## config.mk

```make
export PLATFORM = ihp-sg13g2
export DESIGN_NAME = rv_pipe_controller_flat
export DESIGN_NICKNAME = d
export VERILOG_FILES = /design/src/rtl/rv_pipe_controller_if.sv /design/src/rtl/rv_pipe_controller.sv /design/src/flat_wrapper.sv
export SDC_FILE = /design/constraint.sdc
export NUM_CORES = 1
export LEC_CHECK = 0
export BUFFER_PORTS_ARGS = -buffer_cell sg13g2_buf_2
export CAP_MARGIN = 5
export CORE_AREA = 20 20 129 132
export CTS_CLUSTER_DIAMETER = 80
export DETAILED_ROUTE_END_ITERATION = 7
export DIE_AREA = 0 0 149 152
export GPL_ROUTABILITY_DRIVEN = 1
export PLACE_DENSITY = 0.65
export SLEW_MARGIN = 20
export SYNTH_ARGS = -nofsm -noshare
export SYNTH_HDL_FRONTEND = slang
export SYNTH_SLANG_ARGS = --single-unit
```

## constraint.sdc

```tcl
create_clock -name clk -period 1.7 [get_ports clk]
set_clock_uncertainty 0.15 [all_clocks]
set_input_delay 0.255 -clock clk [delete_from_list [all_inputs] [get_ports clk]]
set_output_delay 0.255 -clock clk [all_outputs]
set_load 0.1 [all_outputs]
```

## src/rtl/rv_pipe_controller_if.sv

```systemverilog
// Control-unit <-> datapath bundle: D-stage instruction fields in, stage controls and hazard signals out.
interface rv_pipe_controller_if #(
  parameter int REG_AW = 5
);
  logic [6:0]        opcodeD;
  logic [2:0]        func3D;
  logic [6:0]        func7D;
  logic [REG_AW-1:0] rs1D, rs2D, rdD;
  logic              pcSrcE;
  logic [2:0]        immSrcD;
  logic              regWriteE, memWriteE, ALUSrcE, luiE;
  logic [1:0]        resultSrcE, jumpE;
  logic [2:0]        branchE;
  logic [3:0]        ALUControlE;
  logic              regWriteM, memWriteM;
  logic [1:0]        resultSrcM;
  logic              regWriteW;
  logic [1:0]        resultSrcW;
  logic [REG_AW-1:0] rdW;
  logic [1:0]        forwardAE, forwardBE;
  logic              stallF, stallD, stallE, flushD, flushE, mulDivBusy;

  modport master (
    output opcodeD, func3D, func7D, rs1D, rs2D, rdD, pcSrcE,
    input  immSrcD, regWriteE, memWriteE, ALUSrcE, luiE, resultSrcE, jumpE, branchE,
           ALUControlE, regWriteM, memWriteM, resultSrcM, regWriteW, resultSrcW, rdW,
           forwardAE, forwardBE, stallF, stallD, stallE, flushD, flushE, mulDivBusy
  );
  modport slave (
    input  opcodeD, func3D, func7D, rs1D, rs2D, rdD, pcSrcE,
    output immSrcD, regWriteE, memWriteE, ALUSrcE, luiE, resultSrcE, jumpE, branchE,
           ALUControlE, regWriteM, memWriteM, resultSrcM, regWriteW, resultSrcW, rdW,
           forwardAE, forwardBE, stallF, stallD, stallE, flushD, flushE, mulDivBusy
  );
endinterface

```

## src/rtl/rv_pipe_controller.sv

```systemverilog
// 5-stage RISC-V control: D decode, E/M/W control registers, forwarding, load-use/branch hazards, mul/div busy FSM.
module rv_pipe_controller #(
  parameter int REG_AW     = 5,
  parameter int MULDIV_EN  = 1,
  parameter int MUL_CYCLES = 2,
  parameter int DIV_CYCLES = 32
) (
  input logic clk,
  input logic rst,
  rv_pipe_controller_if.slave bus
);
  localparam int MAXC = (DIV_CYCLES > MUL_CYCLES) ? DIV_CYCLES : MUL_CYCLES;
  localparam int CW   = ($clog2(MAXC) > 0) ? $clog2(MAXC) : 1;
  localparam logic [CW-1:0] MUL_LD = CW'(MUL_CYCLES - 1);
  localparam logic [CW-1:0] DIV_LD = CW'(DIV_CYCLES - 1);

  typedef struct packed {
    logic       regWrite;
    logic [1:0] resultSrc;
    logic       memWrite;
    logic [1:0] jump;
    logic [2:0] branch;
    logic [3:0] aluCtl;
    logic       aluSrc;
    logic       lui;
  } ctrl_t;

  typedef enum logic [1:0] {S_IDLE, S_BUSY, S_DONE} state_t;

  ctrl_t             w_decD, r_E;
  logic [2:0]        w_immSrc;
  logic [REG_AW-1:0] r_rdE, r_rs1E, r_rs2E, r_rdM, r_rdW;
  logic              r_regWriteM, r_memWriteM, r_regWriteW;
  logic [1:0]        r_resultSrcM, r_resultSrcW, w_fwdA, w_fwdB;
  logic              w_loadUse, w_stallE, w_stallD, w_flushE, w_flushD, w_enterMd;
  state_t            r_state, w_stateNx;
  logic [CW-1:0]     r_cnt, w_cntNx;

  function automatic logic [3:0] alu_op(input logic [2:0] f3, input logic sub);
    case (f3)
      3'b000:  alu_op = sub ? 4'b0001 : 4'b0000;
      3'b010:  alu_op = 4'b0100;
      3'b100:  alu_op = 4'b0101;
      3'b110:  alu_op = 4'b0011;
      3'b111:  alu_op = 4'b0010;
      default: alu_op = 4'b0000;
    endcase
  endfunction

  always_comb begin
    w_decD   = '0;
    w_immSrc = 3'b000;
    case (bus.opcodeD)
      7'b0110011: begin
        w_decD.regWrite = 1'b1;
        if (MULDIV_EN != 0 && bus.func7D == 7'b0000001 && bus.func3D == 3'b000)
          w_decD.aluCtl = 4'b1000;
        else if (MULDIV_EN != 0 && bus.func7D == 7'b0000001 && bus.func3D == 3'b100)
          w_decD.aluCtl = 4'b1001;
        else if (MULDIV_EN != 0 && bus.func7D == 7'b0000001 && bus.func3D == 3'b110)
          w_decD.aluCtl = 4'b1010;
        else
          w_decD.aluCtl = alu_op(bus.func3D, bus.func7D[5]);
      end
      7'b0010011: begin
        w_decD.regWrite = 1'b1; w_decD.aluSrc = 1'b1;
        w_decD.aluCtl   = alu_op(bus.func3D, 1'b0);
      end
      7'b0000011: begin
        w_decD.regWrite = 1'b1; w_decD.aluSrc = 1'b1; w_decD.resultSrc = 2'b01;
      end
      7'b0100011: begin
        w_decD.memWrite = 1'b1; w_decD.aluSrc = 1'b1; w_immSrc = 3'b001;
      end
      7'b1100011: begin
        w_decD.aluCtl = 4'b0001; w_immSrc = 3'b010;
        case (bus.func3D)
          3'b000:  w_decD.branch = 3'b001;
          3'b001:  w_decD.branch = 3'b010;
          3'b100:  w_decD.branch = 3'b011;
          3'b101:  w_decD.branch = 3'b100;
          default: w_decD.branch = 3'b000;
        endcase
      end
      7'b1101111: begin
        w_decD.regWrite = 1'b1; w_decD.resultSrc = 2'b10; w_decD.jump = 2'b01; w_immSrc = 3'b011;
      end
      7'b1100111: begin
        w_decD.regWrite = 1'b1; w_decD.resultSrc = 2'b10; w_decD.jump = 2'b10; w_decD.aluSrc = 1'b1;
      end
      7'b0110111: begin
        w_decD.regWrite = 1'b1; w_decD.lui = 1'b1; w_decD.aluSrc = 1'b1; w_immSrc = 3'b100;
      end
      default: ;
    endcase
  end

  // Combinational outputs are gated by reset so every output reads 0 while rst is low.
  assign w_loadUse = (r_E.resultSrc == 2'b01) && (r_rdE != '0) && (r_rdE == bus.rs1D || r_rdE == bus.rs2D);
  assign w_stallE  = (r_state == S_BUSY);
  assign w_stallD  = w_loadUse | w_stallE;
  assign w_flushE  = (w_loadUse | bus.pcSrcE) & ~w_stallE & rst;
  assign w_flushD  = bus.pcSrcE & rst;
  assign w_enterMd = ~w_flushE & ~w_stallE & w_decD.aluCtl[3];

  always_comb begin
    w_fwdA = 2'b00;
    w_fwdB = 2'b00;
    if (r_regWriteM && r_rdM != '0 && r_rdM == r_rs1E)      w_fwdA = 2'b10;
    else if (r_regWriteW && r_rdW != '0 && r_rdW == r_rs1E) w_fwdA = 2'b01;
    if (r_regWriteM && r_rdM != '0 && r_rdM == r_rs2E)      w_fwdB = 2'b10;
    else if (r_regWriteW && r_rdW != '0 && r_rdW == r_rs2E) w_fwdB = 2'b01;
  end

  // The FSM arms on the edge that loads the mul/div into E, so the op is never left unstalled in E.
  always_comb begin
    w_stateNx = r_state;
    w_cntNx   = r_cnt;
    case (r_state)
      S_IDLE, S_DONE: begin
        w_stateNx = S_IDLE;
        if (w_enterMd) begin
          w_stateNx = S_BUSY;
          w_cntNx   = (w_decD.aluCtl == 4'b1000) ? MUL_LD : DIV_LD;
        end
      end
      S_BUSY: begin
        if (r_cnt == '0) w_stateNx = S_DONE;
        else             w_cntNx   = r_cnt - CW'(1);
      end
      default: w_stateNx = S_IDLE;
    endcase
  end

  always_ff @(posedge clk or negedge rst) begin
    if (!rst) begin
      r_state <= S_IDLE;
      r_cnt   <= '0;
    end else begin
      r_state <= w_stateNx;
      r_cnt   <= w_cntNx;
    end
  end

  always_ff @(posedge clk or negedge rst) begin
    if (!rst) begin
      r_E <= '0; r_rdE <= '0; r_rs1E <= '0; r_rs2E <= '0;
      r_regWriteM <= 1'b0; r_memWriteM <= 1'b0; r_resultSrcM <= '0; r_rdM <= '0;
      r_regWriteW <= 1'b0; r_resultSrcW <= '0; r_rdW <= '0;
    end else begin
      if (w_flushE) begin
        r_E <= '0; r_rdE <= '0; r_rs1E <= '0; r_rs2E <= '0;
      end else if (!w_stallE) begin
        r_E <= w_decD; r_rdE <= bus.rdD; r_rs1E <= bus.rs1D; r_rs2E <= bus.rs2D;
      end
      if (w_stallE) begin
        r_regWriteM <= 1'b0; r_memWriteM <= 1'b0; r_resultSrcM <= '0; r_rdM <= '0;
      end else begin
        r_regWriteM <= r_E.regWrite; r_memWriteM <= r_E.memWrite;
        r_resultSrcM <= r_E.resultSrc; r_rdM <= r_rdE;
      end
      r_regWriteW  <= r_regWriteM;
      r_resultSrcW <= r_resultSrcM;
      r_rdW        <= r_rdM;
    end
  end

  assign bus.immSrcD     = rst ? w_immSrc : 3'b000;
  assign bus.regWriteE   = r_E.regWrite;
  assign bus.memWriteE   = r_E.memWrite;
  assign bus.ALUSrcE     = r_E.aluSrc;
  assign bus.luiE        = r_E.lui;
  assign bus.resultSrcE  = r_E.resultSrc;
  assign bus.jumpE       = r_E.jump;
  assign bus.branchE     = r_E.branch;
  assign bus.ALUControlE = r_E.aluCtl;
  assign bus.regWriteM   = r_regWriteM;
  assign bus.memWriteM   = r_memWriteM;
  assign bus.resultSrcM  = r_resultSrcM;
  assign bus.regWriteW   = r_regWriteW;
  assign bus.resultSrcW  = r_resultSrcW;
  assign bus.rdW         = r_rdW;
  assign bus.forwardAE   = w_fwdA;
  assign bus.forwardBE   = w_fwdB;
  assign bus.stallF      = w_stallD;
  assign bus.stallD      = w_stallD;
  assign bus.stallE      = w_stallE;
  assign bus.flushD      = w_flushD;
  assign bus.flushE      = w_flushE;
  assign bus.mulDivBusy  = w_stallE;
endmodule
```

## src/flat_wrapper.sv

```systemverilog
// flat-port wrapper written by rule: the top's interface ports become plain ports
module rv_pipe_controller_flat 
#(
  parameter int REG_AW     = 5,
  parameter int MULDIV_EN  = 1,
  parameter int MUL_CYCLES = 2,
  parameter int DIV_CYCLES = 32
)
  (clk, rst, bus_opcodeD, bus_func3D, bus_func7D, bus_rs1D, bus_rs2D, bus_rdD, bus_pcSrcE, bus_immSrcD, bus_regWriteE, bus_memWriteE, bus_ALUSrcE, bus_luiE, bus_resultSrcE, bus_jumpE, bus_branchE, bus_ALUControlE, bus_regWriteM, bus_memWriteM, bus_resultSrcM, bus_regWriteW, bus_resultSrcW, bus_rdW, bus_forwardAE, bus_forwardBE, bus_stallF, bus_stallD, bus_stallE, bus_flushD, bus_flushE, bus_mulDivBusy);
  rv_pipe_controller_if #(.REG_AW(REG_AW)) bus_i ();
  input logic clk;
  input logic rst;
  input wire logic [$bits(bus_i.opcodeD)-1:0] bus_opcodeD;
  input wire logic [$bits(bus_i.func3D)-1:0] bus_func3D;
  input wire logic [$bits(bus_i.func7D)-1:0] bus_func7D;
  input wire logic [$bits(bus_i.rs1D)-1:0] bus_rs1D;
  input wire logic [$bits(bus_i.rs2D)-1:0] bus_rs2D;
  input wire logic [$bits(bus_i.rdD)-1:0] bus_rdD;
  input wire logic [$bits(bus_i.pcSrcE)-1:0] bus_pcSrcE;
  output wire logic [$bits(bus_i.immSrcD)-1:0] bus_immSrcD;
  output wire logic [$bits(bus_i.regWriteE)-1:0] bus_regWriteE;
  output wire logic [$bits(bus_i.memWriteE)-1:0] bus_memWriteE;
  output wire logic [$bits(bus_i.ALUSrcE)-1:0] bus_ALUSrcE;
  output wire logic [$bits(bus_i.luiE)-1:0] bus_luiE;
  output wire logic [$bits(bus_i.resultSrcE)-1:0] bus_resultSrcE;
  output wire logic [$bits(bus_i.jumpE)-1:0] bus_jumpE;
  output wire logic [$bits(bus_i.branchE)-1:0] bus_branchE;
  output wire logic [$bits(bus_i.ALUControlE)-1:0] bus_ALUControlE;
  output wire logic [$bits(bus_i.regWriteM)-1:0] bus_regWriteM;
  output wire logic [$bits(bus_i.memWriteM)-1:0] bus_memWriteM;
  output wire logic [$bits(bus_i.resultSrcM)-1:0] bus_resultSrcM;
  output wire logic [$bits(bus_i.regWriteW)-1:0] bus_regWriteW;
  output wire logic [$bits(bus_i.resultSrcW)-1:0] bus_resultSrcW;
  output wire logic [$bits(bus_i.rdW)-1:0] bus_rdW;
  output wire logic [$bits(bus_i.forwardAE)-1:0] bus_forwardAE;
  output wire logic [$bits(bus_i.forwardBE)-1:0] bus_forwardBE;
  output wire logic [$bits(bus_i.stallF)-1:0] bus_stallF;
  output wire logic [$bits(bus_i.stallD)-1:0] bus_stallD;
  output wire logic [$bits(bus_i.stallE)-1:0] bus_stallE;
  output wire logic [$bits(bus_i.flushD)-1:0] bus_flushD;
  output wire logic [$bits(bus_i.flushE)-1:0] bus_flushE;
  output wire logic [$bits(bus_i.mulDivBusy)-1:0] bus_mulDivBusy;
  assign bus_i.opcodeD = bus_opcodeD;
  assign bus_i.func3D = bus_func3D;
  assign bus_i.func7D = bus_func7D;
  assign bus_i.rs1D = bus_rs1D;
  assign bus_i.rs2D = bus_rs2D;
  assign bus_i.rdD = bus_rdD;
  assign bus_i.pcSrcE = bus_pcSrcE;
  assign bus_immSrcD = bus_i.immSrcD;
  assign bus_regWriteE = bus_i.regWriteE;
  assign bus_memWriteE = bus_i.memWriteE;
  assign bus_ALUSrcE = bus_i.ALUSrcE;
  assign bus_luiE = bus_i.luiE;
  assign bus_resultSrcE = bus_i.resultSrcE;
  assign bus_jumpE = bus_i.jumpE;
  assign bus_branchE = bus_i.branchE;
  assign bus_ALUControlE = bus_i.ALUControlE;
  assign bus_regWriteM = bus_i.regWriteM;
  assign bus_memWriteM = bus_i.memWriteM;
  assign bus_resultSrcM = bus_i.resultSrcM;
  assign bus_regWriteW = bus_i.regWriteW;
  assign bus_resultSrcW = bus_i.resultSrcW;
  assign bus_rdW = bus_i.rdW;
  assign bus_forwardAE = bus_i.forwardAE;
  assign bus_forwardBE = bus_i.forwardBE;
  assign bus_stallF = bus_i.stallF;
  assign bus_stallD = bus_i.stallD;
  assign bus_stallE = bus_i.stallE;
  assign bus_flushD = bus_i.flushD;
  assign bus_flushE = bus_i.flushE;
  assign bus_mulDivBusy = bus_i.mulDivBusy;
  rv_pipe_controller #(.REG_AW(REG_AW), .MULDIV_EN(MULDIV_EN), .MUL_CYCLES(MUL_CYCLES), .DIV_CYCLES(DIV_CYCLES)) u_core (.clk(clk), .rst(rst), .bus(bus_i));
endmodule
```

* After elaboration in Yosys (flattened, before gate mapping) *
Cells that the tools add are included.

operators by class
  add/sub/neg operators = 1
  eq/ne operators = 29
  mux-type cells = 40
  bitwise gates (word level) = 9
  reductions and logical operators = 24

operators with widths
  operator              number
  $mux W5               10
  $pmux W3 S4           3
  $eq A5 B5 Y1          6
  $mux W15              2
  $eq A7 B6 Y1 const B  3
  $eq A7 B7 Y1 const B  3
  $pmux W4 S5           1
  $reduce_bool A5 Y1    3
  $eq A3 B3 Y1 const B  4
  $mux W4               3
  $pmux W2 S2           3
  $pmux W4 S3           1
  $logic_and A1 B1 Y1   11
  $mux W1               10
  $pmux W5 S2           1
  $mux W2               4
  $eq A7 B1 Y1 const B  1
  $eq A7 B2 Y1 const B  1
  $eq A7 B5 Y1 const B  1
  $mux W3               2
  $ne A2 B2 Y1 const B  3
  $reduce_or A6 Y1      1
  $and A1 B1 Y1         5
  $logic_not A5 Y1      1
  other kinds (16)      20

storage, ports and cells
  register bits = 54
  logic and storage cells = 123

* Depth between registers and ports, before layout *
Gate-level depths: netlist of the first run.

  word-level depth = 11
  gate-level depth with buffers = 8

* Worst setup path before layout of the first run *
No wires, ideal clock.

  kind = reg-to-output
  start point = register u_core.r_regWriteM (netlist: u_core.bus.regWriteM)
  end point = output port bus_forwardAE[0]
  arrival time = 2841 ps
  required time = 1295 ps
  setup slack = -1546 ps
  cell stages (with the launch flop) = 4
  buffers on the path = 0
  cells stage by stage = dfrbpq_1 -> o21ai_1 -> nor4_1 -> nor4_1

between the ends
  longest elaborated chain between the ends = 3

RTL lines
  item                               RTL line                   source
  from (decl)                        rv_pipe_controller.sv:33   logic r_regWriteM, r_memWriteM, r_regWriteW;
  from (signal assigned)             rv_pipe_controller.sv:159  r_regWriteM <= r_E.regWrite; r_memWriteM <= r_E.memWrite;
  $logic_and A1 B1 Y1 (2 in series)  rv_pipe_controller.sv:109  if (r_regWriteM && r_rdM != '0 && r_rdM == r_rs1E) w_fwdA = 2'b10;
  $mux W2                            rv_pipe_controller.sv:109
  to (decl)                          flat_wrapper.sv:35         output wire logic [$bits(bus_i.forwardAE)-1:0] bus_forwardAE;

No other way between the ends.

* Worst setup path after layout of the first run *
  start point = register u_core.r_rdM[1]
  end point = output port bus_forwardBE[1]

between the ends
  longest elaborated chain between the ends = 4
  elaborated cells on any way between the ends = 5
  those cells by class = eq/ne: 1; mux: 1; reduce/logical: 3

RTL lines
  item                     RTL line                   source
  from (decl)              rv_pipe_controller.sv:32   logic [REG_AW-1:0] r_rdE, r_rs1E, r_rs2E, r_rdM, r_rdW;
  from (signal assigned)   rv_pipe_controller.sv:160  r_resultSrcM <= r_E.resultSrc; r_rdM <= r_rdE;
  $reduce_bool A5 Y1       rv_pipe_controller.sv:111  if (r_regWriteM && r_rdM != '0 && r_rdM == r_rs2E) w_fwdB = 2'b10;
  $logic_and A1 B1 Y1      rv_pipe_controller.sv:111
  $logic_and A1 B1 Y1 (*)  rv_pipe_controller.sv:111
  $mux W2 (*)              rv_pipe_controller.sv:111
  to (decl)                flat_wrapper.sv:36         output wire logic [$bits(bus_i.forwardBE)-1:0] bus_forwardBE;

Every way passes the cells marked *; elsewhere a longest branch is shown, timed or not.

==> results of run 1 <==
## cell families (layout without fill, tap and decap cells)
logic type                count (synthesis)  after routing  share of synthesized area, %
muxes                                     4              4                          1.41
AOI/OAI and AO/OA                        49             49                          9.36
xor gates and xnor gates                 32             32                          9.01
DFF                                      54             54                          51.3
buffers and inverters                    26            143                          3.38
and+or+nand+nor                         144            144                          25.5
## layer usage
metal	track usage (%)	vias to the layer above	part of all wire (%)	wire [um]
Metal1	-	1329	-	-
Metal2	17.3	1111	54	6040
Metal3	10.5	29	44	4970
Metal4	0	0	1.8	203
Metal5	0	-	0	0
## how the worst max path moves through the flow
stage | startpoint | end | cells past startpoint
finish | u_core.r_rdM[1]$_DFF_PN0_ | bus_forwardBE[1] | 5
global route | u_core.r_rdE[0]$_DFFE_PN0P_ | bus_flushE | 6
CTS | u_core.r_rdE[4]$_DFFE_PN0P_ | bus_stallD | 7
detailed placement | bus_opcodeD[0] | u_core.r_cnt[3]$_DFFE_PN0P_ | 7
global placement | bus_opcodeD[0] | u_core.r_cnt[2]$_DFFE_PN0P_ | 7
floorplan | u_core.bus.regWriteM$_DFF_PN0_ | bus_forwardAE[0] | 3
## state kept, by name, indices dropped and copies added, names as in the netlist, 2 cells and up
register	flops
u_core.r_rs1E	5
u_core.bus.ALUControlE	4
u_core.bus.jumpE	2
u_core.r_rdM	5
u_core.r_state	2
u_core.bus.rdW	5
u_core.bus.resultSrcW	2
u_core.r_rs2E	5
u_core.bus.resultSrcE	2
u_core.r_cnt	5
u_core.bus.resultSrcM	2
u_core.bus.branchE	3
u_core.r_rdE	5
## cells in the mapped netlist, drive strengths merged
| cell | n | area share [%] |
|---|---|---|
| nand4 | 3 | 0.63 |
| inv | 12 | 1.3 |
| dfrbpq | 54 | 51 |
| nand2 | 55 | 7.7 |
| or4 | 6 | 1.7 |
| and3 | 2 | 0.49 |
| nor3 | 12 | 2.4 |
| nor4 | 12 | 3.2 |
| and4 | 2 | 0.60 |
| o21ai | 33 | 5.8 |
| a21oi | 7 | 1.2 |
| a21o | 2 | 0.49 |
| mux2 | 4 | 1.4 |
| xnor2 | 7 | 2.0 |
| and2 | 11 | 1.9 |
| nor2 | 15 | 2.1 |
| or3 | 1 | 0.25 |
| xor2 | 25 | 7.0 |
| a22oi | 2 | 0.42 |
| a221oi | 5 | 1.4 |
| buf | 14 | 2.1 |
| nor2b | 4 | 0.70 |
| nand3b | 2 | 0.49 |
| nand2b | 9 | 1.6 |
| nand3 | 10 | 1.8 |
## critical path, delay by kind of cell (launching register included)
kind	cells	cell delay, ns
xor+xnor	1	0.10
simple gates	2	0.32
flops	1	0.20
buf+inv	2	0.36
## what timing repair did
action / in CTS / in global routing
setup buffers: 1 / 9
hold buffers: 0 / 0
endpoints found under the setup margin: 5 / 5
resized for setup: 6 / 12
pin swaps: 1 / 9
## area by class of cell
class	instances	area [um2]
multi-input cells	229	2390
inverters	12	65.3
repair buffers	115	1220
clock inverters	2	10.9
clock buffers	14	167
fillers	639	4960
flip-flops and latches	54	2670
## where the power goes
part | internal, mW | switching [mW]
clock | 0.232 | 0.279
combinational | 0.104 | 0.148
sequential | 1.75 | 0.0297
## through the flow
step,hold slack (ns),std cells
2_1_floorplan,0.0787,309
3_3_place_gp,0.0450,400
3_5_place_dp,0.0479,400
4_1_cts,0.0258,417
5_1_grt,0.0111,426
6_report,0.0285,426
==> results.py, run 1 <==
metrics = {
    "timing": {
        "drv_fanout": 0,
        "maxSlewHeadroom_pct": 85.1,
        "hold_viol_final": 0,
        "grt_setup_unrepaired": "true",
        "setup_slack_ns": 0.0561,
        "slew_violations": 0,
        "worst_pin_slew_ns": 0.373,
        "min_period_ns": 1.64,
        "setup_viol": 0,
        "fin_setup_tns_ns": 0,
        "fmax_ghz": 0.608,
        "finalCritPeriodShare_pct": 96.7,
    },
    "setup_path": {
        "critical_path_class": "reg -> out",
        "crit_path_max_incr_delay_ns": 0.27,
        "cp_max_fo": 2,
        "cp.required_ns": 1.29,
        "timing.rr.start": "u_core.r_rdE[0]$_DFFE_PN0P_",
        "arrival_ns": 1.24,
        "rrSetupSlack_ns": 0.14,
        "cp_slowest_cell": "buf_2",
        "start_kind": "flip-flop",
        "rr_endpoint": "u_core.r_cnt[1]$_DFFE_PN0P_",
        "critical_path.cell_chain": "buf_1 -> xnor2_1 -> nand3_1 -> nor4_2 -> buf_2",
        "r2r_cells": 8,
        "endpoint_kind": "primary output",
    },
    "die": {
        "ios": 75,
        "die_x_um": 149,
        "rows": 28,
        "taps": 0,
        "coreArea_um2": 11500,
        "dieArea_um2": 22600,
        "die_y_um": 152,
        "initial_core_util_pct": 44.9,
    },
    "finish": {
        "diodes": 0,
        "utilization_pct": 56.8,
        "fin_nets": 456,
        "final_cell_mix": "buf_2 (71), nand2_1 (54), dfrbpq_1 (41)",
        "final_common_cell": "buf_2",
        "areaGrowthSynthToFinish_pct": 26.5,
        "stdcell_area_um2": 6520,
        "drive_gt1_share_pct": 27.0,
    },
    "status": {
        "status": "completed",
    },
    "routing": {
        "routed_wl_um": 11200,
        "dr.pass1.iters": 4,
        "dr.first_iter.drc_count": 110,
        "vias": 2469,
        "drt.antenna.violating_nets": 0,
        "avgViaCountPerCell": 5.80,
        "wl_per_cell_um": 26.3,
        "drc_errors": 0,
    },
    "clock_tree": {
        "cts_tree": "done",
        "cts_root_buf": "buf_4",
        "cts_inserted_buffers": 9,
        "numClockSinks": 54,
        "cts_buffer_depth": 2,
        "htree_levels": 3,
        "insertion_delay_ns": 0.24,
        "clk_pin_slew_ns": 0.06,
    },
    "power": {
        "power_density_nw_per_um2": 390,
        "p_leak_nw": 348,
        "vdd_drop_max_uv": 5060,
        "finalPower_mw": 2.54,
    },
    "run": {
        "drv_cap": 0,
    },
    "grt": {
        "grt_pass1_wl_um": 17400,
        "antenna_found_initial": 0,
        "grt.total_usage_pct": 6.78,
        "grt-ovfl-total": 0,
        "grt_pass1_vias": 2619,
        "grt_max_degree": 9,
    },
    "min_path": {
        "hold_path_end": "u_core.r_rdE[2]$_DFFE_PN0P_",
        "worst_hold_path_type": "in -> reg",
        "holdCritStartpoint": "bus_rdD[2]",
        "min_path_cells": 3,
    },
    "synthesis": {
        "yosys_warnings": 1,
        "synth_cells": 309,
        "synth.distinct_cells": 29,
        "synth_seq_area_share_pct": 51.3,
        "syn_nets": 344,
        "yosys_register_bits": 54,
        "syn_area_per_cell_um2": 16.7,
        "netlist_area_um2": 5160,
    },
    "placement": {
        "place.gp.congestion": 0.517,
        "dp_slack_ns": 0.00917,
        "port_buffers": 74,
        "dp_hpwl_um": 9150,
        "place_area_um2": 6190,
    },
}
Note: power is estimated with default switching activity, not from simulation.
==> run 2: changes to the inputs <==
Settings changed: PLACE_DENSITY 0.65 to unset, PLACE_DENSITY_LB_ADDON set to 0.12.
==> run 2 against run 1 <==
Flip-flop and latch count unchanged. Core utilization decreased by 0.81 points. Cell area decreased by 1.4%. Via count increased by 0.85%. Routed wire length increased by 0.86%. Highest routed layer is now Metal5.
==> results.py, run 2 (same netlist as run 1, synthesis figures left out) <==
metrics = {
    "routing": {
        "wl_per_cell_um": 26.5,
        "routed_wl_um": 11300,
        "dr.pass1.iters": 4,
        "drc_errors": 0,
        "avgViaCountPerCell": 5.83,
        "vias": 2490,
        "drt.antenna.violating_nets": 0,
        "dr.first_iter.drc_count": 150,
    },
    "power": {
        "power.switching_mw": 0.454,
        "power_density_nw_per_um2": 394,
        "pwr-share-clk_pct": 19.8,
        "swShare_pct": 17.9,
        "p_leak_nw": 348,
        "finalPower_mw": 2.53,
        "p_comb_share_pct": 9.8,
        "power_frac_seq_pct": 70.4,
        "power.internal_mw": 2.08,
        "vdd_drop_max_uv": 4950,
    },
    "grt": {
        "grt-ovfl-total": 0,
        "antenna_found_initial": 0,
        "grt_max_degree": 9,
        "grt_pass1_wl_um": 17400,
        "grt.total_usage_pct": 6.92,
        "grt_pass1_vias": 2591,
    },
    "timing": {
        "finalCritPeriodShare_pct": 99.5,
        "holdWs_ns": 0.0324,
        "maxSlewHeadroom_pct": 86.2,
        "grt_setup_unrepaired": "true",
        "hold_viol_final": 0,
        "setup_viol": 0,
        "slew_violations": 0,
        "fmax_ghz": 0.591,
        "drv_fanout": 0,
        "min_period_ns": 1.69,
        "setup_slack_ns": 0.00930,
        "worst_pin_slew_ns": 0.347,
    },
    "placement": {
        "dp.cells": 402,
        "dp_hpwl_um": 9000,
        "dp_slack_ns": -0.0105,
        "place.gp.congestion": 0.547,
        "place_area_um2": 6110,
        "port_buffers": 74,
    },
    "die": {
        "taps": 0,
        "rows": 28,
        "ios": 75,
        "initial_core_util_pct": 44.9,
        "dieArea_um2": 22600,
        "die_y_um": 152,
        "die_x_um": 149,
        "coreArea_um2": 11500,
    },
    "setup_path": {
        "critical_path.cell_chain": "xor2_1 -> nor3_1 -> a22oi_1 -> o21ai_1 -> buf_1 -> and2_2 -> buf_16",
        "arrival_ns": 1.29,
        "crit_path_max_incr_delay_ns": 0.21,
        "timing.rr.start": "u_core.r_rdE[4]$_DFFE_PN0P_",
        "cp_slowest_cell": "dfrbpq_2",
        "start_kind": "flip-flop",
        "endpoint_kind": "primary output",
        "rr_endpoint": "u_core.bus.branchE[2]$_DFFE_PN0P_",
        "cp_max_fo": 4,
        "rrSetupSlack_ns": 0.11,
        "critical_path_class": "reg -> out",
        "r2r_cells": 11,
        "cp.required_ns": 1.29,
    },
    "clock_tree": {
        "cts_tree": "done",
        "clk_pin_slew_ns": 0.06,
        "cts_root_buf": "buf_4",
        "insertion_delay_ns": 0.24,
        "cts_inserted_buffers": 9,
        "cts_buffer_depth": 2,
        "htree_levels": 3,
        "numClockSinks": 54,
    },
    "min_path": {
        "worst_hold_path_type": "in -> reg",
        "hold_path_end": "u_core.r_rdE[4]$_DFFE_PN0P_",
        "holdCritStartpoint": "bus_rdD[4]",
        "min_path_cells": 3,
    },
    "finish": {
        "diodes": 0,
        "stdcell_area_um2": 6430,
        "drive_gt1_share_pct": 27.4,
        "final_common_cell": "buf_2",
        "final_cell_mix": "buf_2 (71), nand2_1 (54), buf_1 (42)",
        "areaGrowthSynthToFinish_pct": 24.7,
        "layout.cells.non_filler": 427,
        "fin_nets": 458,
    },
    "status": {
        "status": "completed",
    },
    "run": {
        "drv_cap": 0,
    },
}
==> run 2: cell count changes in the layout (fill, tap and decap cells not counted) <==
cell and change:
buf_1 +2, buf_8 -1, buf_16 -3, dfrbpq_1 -2, a21oi_1 -1, dfrbpq_2 +2
buf_4 +3, a21oi_2 +1
==> run 2: layout make-up <==
class / instances / area, um2
Fill cell: 661 / 5050
Clock inverter: 2 / 10.9
Inverter: 12 / 65.3
Sequential cell: 54 / 2670
Multi-Input combinational cell: 229 / 2400
Clock buffer: 13 / 160
Timing Repair Buffer: 117 / 1120
==> run 2: worst max-delay path by stage <==
stage | cells after the start | end | startpoint
2_1_floorplan | 3 | bus_forwardAE[0] | u_core.bus.regWriteM$_DFF_PN0_
3_3_place_gp | 9 | u_core.r_rs2E[4]$_DFFE_PN0P_ | bus_rs2D[2]
3_5_place_dp | 9 | u_core.r_rs2E[4]$_DFFE_PN0P_ | bus_rs2D[2]
4_1_cts | 7 | bus_flushE | u_core.r_rdE[2]$_DFFE_PN0P_
5_1_grt | 8 | bus_flushE | u_core.r_rdE[4]$_DFFE_PN0P_
6_report | 7 | bus_flushE | u_core.r_rdE[0]$_DFFE_PN0P_
==> run 2: worst max-delay path: cells and delay by family, from the launching register on <==
family                 cells  cell delay, ns
AO/OA/AOI/OAI              2            0.28
AND/OR/NAND/NOR            2            0.24
buffers and inverters      2            0.21
flip-flops                 1            0.21
XOR/XNOR                   1            0.11
==> run 2: what timing repair did <==
item / in CTS / in global routing
pin swaps: 3 / 5
setup buffers: 8 / 2
setup endpoints to repair: 5 / 24
resized for setup: 7 / 12
hold buffers: 0 / 0
==> run 2: layer usage <==
layer | GRT usage (%) | wire (um) | up-vias
Metal5 | 0 | 3 | -
Metal1 | - | - | 1332
Metal3 | 10.7 | 4850 | 36
Metal2 | 17.7 | 6320 | 1120
Metal4 | 0 | 135 | 2
==> run 2: through the flow <==
step / setup TNS, ns / util [%]
global placement: 0 / 53.2
finish: 0 / 56.0
global route: -0.112 / 56.0
CTS: -0.0109 / 55.4
floorplan: -0.775 / -
detailed placement: -0.0555 / 53.2
==> run 2: power groups by stage <==
stage | logic, mW | registers, mW | clock network (mW)
after global routing | 0.268 | 1.78 | 0.567
after CTS | 0.246 | 1.78 | 0.516
after global placement | 0.235 | 1.80 | 0
after floorplan | 0.105 | 1.83 | 0
final | 0.247 | 1.78 | 0.503
after detailed placement | 0.237 | 1.81 | 0
==> run 3: changes to the inputs <==
Settings changed: REMOVE_ABC_BUFFERS set to 1, SETUP_SLACK_MARGIN set to 0.02.
==> run 3 against run 2 <==
First-iteration DRC count decreased by 24%. Flip-flop and latch count unchanged. Core utilization rose by 0.40 points. Highest routed layer is now Metal4. Sequential share of layout area is 0.43 points lower. Critical path depth is 1 lower. Total power decreased by 1.7%. Non-clock buffer count grew 2. Via count up 1.1%. Cell area increased by 0.71%. Register-to-register slack better by 0.03 ns. Clock power decreased by 9.7%. Cell count decreased by 0.47%.
==> results.py, run 3 (same netlist as run 1, synthesis figures left out) <==
metrics = {
    "setup_path": {
        "rrSetupSlack_ns": 0.14,
        "endpoint_kind": "primary output",
        "cp_max_fo": 5,
        "arrival_ns": 1.28,
        "r2r_cells": 8,
        "start_kind": "flip-flop",
        "cp.required_ns": 1.29,
        "timing.rr.start": "u_core.r_rdE[1]$_DFFE_PN0P_",
        "rr_endpoint": "u_core.r_rdE[4]$_DFFE_PN0P_",
        "critical_path_class": "reg -> out",
    },
    "die": {
        "dieArea_um2": 22600,
        "ios": 75,
        "coreArea_um2": 11500,
        "die_x_um": 149,
        "taps": 0,
        "rows": 28,
        "die_y_um": 152,
        "initial_core_util_pct": 44.9,
    },
    "finish": {
        "final_common_cell": "buf_2",
        "final.fill_count": 651,
        "fin_nets": 460,
        "diodes": 0,
        "areaGrowthSynthToFinish_pct": 25.5,
        "utilization_pct": 56.4,
        "drive_gt1_share_pct": 25.9,
        "final_cell_mix": "buf_2 (70), nand2_1 (55), dfrbpq_1 (44)",
    },
    "routing": {
        "avgViaCountPerCell": 5.92,
        "dr.pass1.iters": 4,
        "drt.antenna.violating_nets": 0,
        "wl_per_cell_um": 26.4,
        "drc_errors": 0,
        "vias": 2517,
        "dr.first_iter.drc_count": 114,
        "routed_wl_um": 11200,
    },
    "placement": {
        "place.gp.congestion": 0.525,
        "dp_slack_ns": 0.0496,
        "dp_hpwl_um": 8910,
        "port_buffers": 74,
    },
    "clock_tree": {
        "cts_inserted_buffers": 9,
        "cts_root_buf": "buf_4",
        "cts_tree": "done",
        "cts_buffer_depth": 2,
        "clk_pin_slew_ns": 0.05,
        "htree_levels": 3,
        "cts_hold_buf": 0,
        "insertion_delay_ns": 0.23,
        "numClockSinks": 54,
    },
    "power": {
        "power_frac_seq_pct": 71.6,
        "power.internal_mw": 2.05,
        "finalPower_mw": 2.49,
        "power_density_nw_per_um2": 385,
        "p_leak_nw": 348,
        "vdd_drop_max_uv": 4810,
        "swShare_pct": 17.5,
        "power.switching_mw": 0.435,
        "p_comb_share_pct": 10.2,
        "pwr-share-clk_pct": 18.2,
    },
    "timing": {
        "grt_setup_unrepaired": "true",
        "setup_viol": 0,
        "holdWs_ns": 0.0441,
        "hold_viol_final": 0,
        "drv_fanout": 0,
        "maxSlewHeadroom_pct": 85.8,
        "fmax_ghz": 0.595,
        "finalCritPeriodShare_pct": 98.9,
        "worst_pin_slew_ns": 0.356,
        "fin_setup_tns_ns": 0,
        "setup_slack_ns": 0.0189,
        "slew_violations": 0,
        "min_period_ns": 1.68,
    },
    "min_path": {
        "worst_hold_path_type": "in -> reg",
        "holdCritStartpoint": "bus_rdD[0]",
        "hold_path_end": "u_core.r_rdE[0]$_DFFE_PN0P_",
        "min_path_cells": 3,
    },
    "grt": {
        "antenna_found_initial": 0,
        "grt_pass1_vias": 2560,
        "grt-ovfl-total": 0,
        "grt_max_degree": 9,
        "grt.total_usage_pct": 6.58,
        "grt_pass1_wl_um": 16700,
    },
    "status": {
        "status": "completed",
    },
    "run": {
        "drv_cap": 0,
    },
}
-- run 3: cell count changes in the layout (fill, tap and decap cells not counted), sizes merged --
cell	before	now
buf	130	128
-- run 3: area by class of cell --
cell class	instances	area [um2]	share of cell area [%]
inverter	12	65.3	1.01
clock buffer	9	131	2.02
clock inverter	2	10.9	0.168
timing repair buffer	119	1220	18.8
multi-input combinational	229	2390	36.9
sequential	54	2660	41.1
-- run 3: layer usage --
layer | track usage [%] | routed length (um)
Metal2 | 17.0 | 6390
Metal3 | 10.1 | 4550
Metal4 | 0 | 296
Metal5 | 0 | 0
-- run 3: worst max-delay path by stage --
stage / from / cells past startpoint / to
5_1_grt: u_core.r_rdE[1]$_DFFE_PN0P_ / 6 / bus_flushE
4_1_cts: u_core.r_rdE[0]$_DFFE_PN0P_ / 6 / bus_flushE
6_report: u_core.r_rdE[1]$_DFFE_PN0P_ / 6 / bus_flushE
3_3_place_gp: bus_func7D[5] / 6 / u_core.r_cnt[1]$_DFFE_PN0P_
3_5_place_dp: bus_rs1D[4] / 8 / u_core.r_rdE[4]$_DFFE_PN0P_
2_1_floorplan: u_core.bus.regWriteM$_DFF_PN0_ / 3 / bus_forwardAE[0]
-- run 3: through the flow --
| stage | std cells | instance area [um2] |
|---|---|---|
| 2_1_floorplan | 295 | 5050 |
| 3_3_place_gp | 398 | 6080 |
| 3_5_place_dp | 398 | 6080 |
| 4_1_cts | 410 | 6320 |
| 5_1_grt | 425 | 6470 |
| 6_report | 425 | 6470 |
-- run 3: timing repair --
action | CTS | global route
setup buffers | 1 | 15
pin swaps | 7 | 10
resized for setup | 15 | 13
endpoints found under the setup margin | 7 | 23
-- run 3: power groups by stage --
stage                     logic [mW]  registers, mW  clock network [mW]
after floorplan               0.0979           1.83                   0
after detailed placement       0.237           1.80                   0
final                          0.253           1.78               0.454
after global placement         0.233           1.80                   0
after CTS                      0.242           1.78               0.472
after global routing           0.271           1.78               0.508
-- run 3: worst max-delay path, stage by stage, from the launching register on --
cell and delay, ns:
dfrbpq_2 0.22, xor2_1 0.12, nor3_2 0.13, a22oi_1 0.14
o21ai_1 0.17, and2_2 0.17, buf_16 0.10
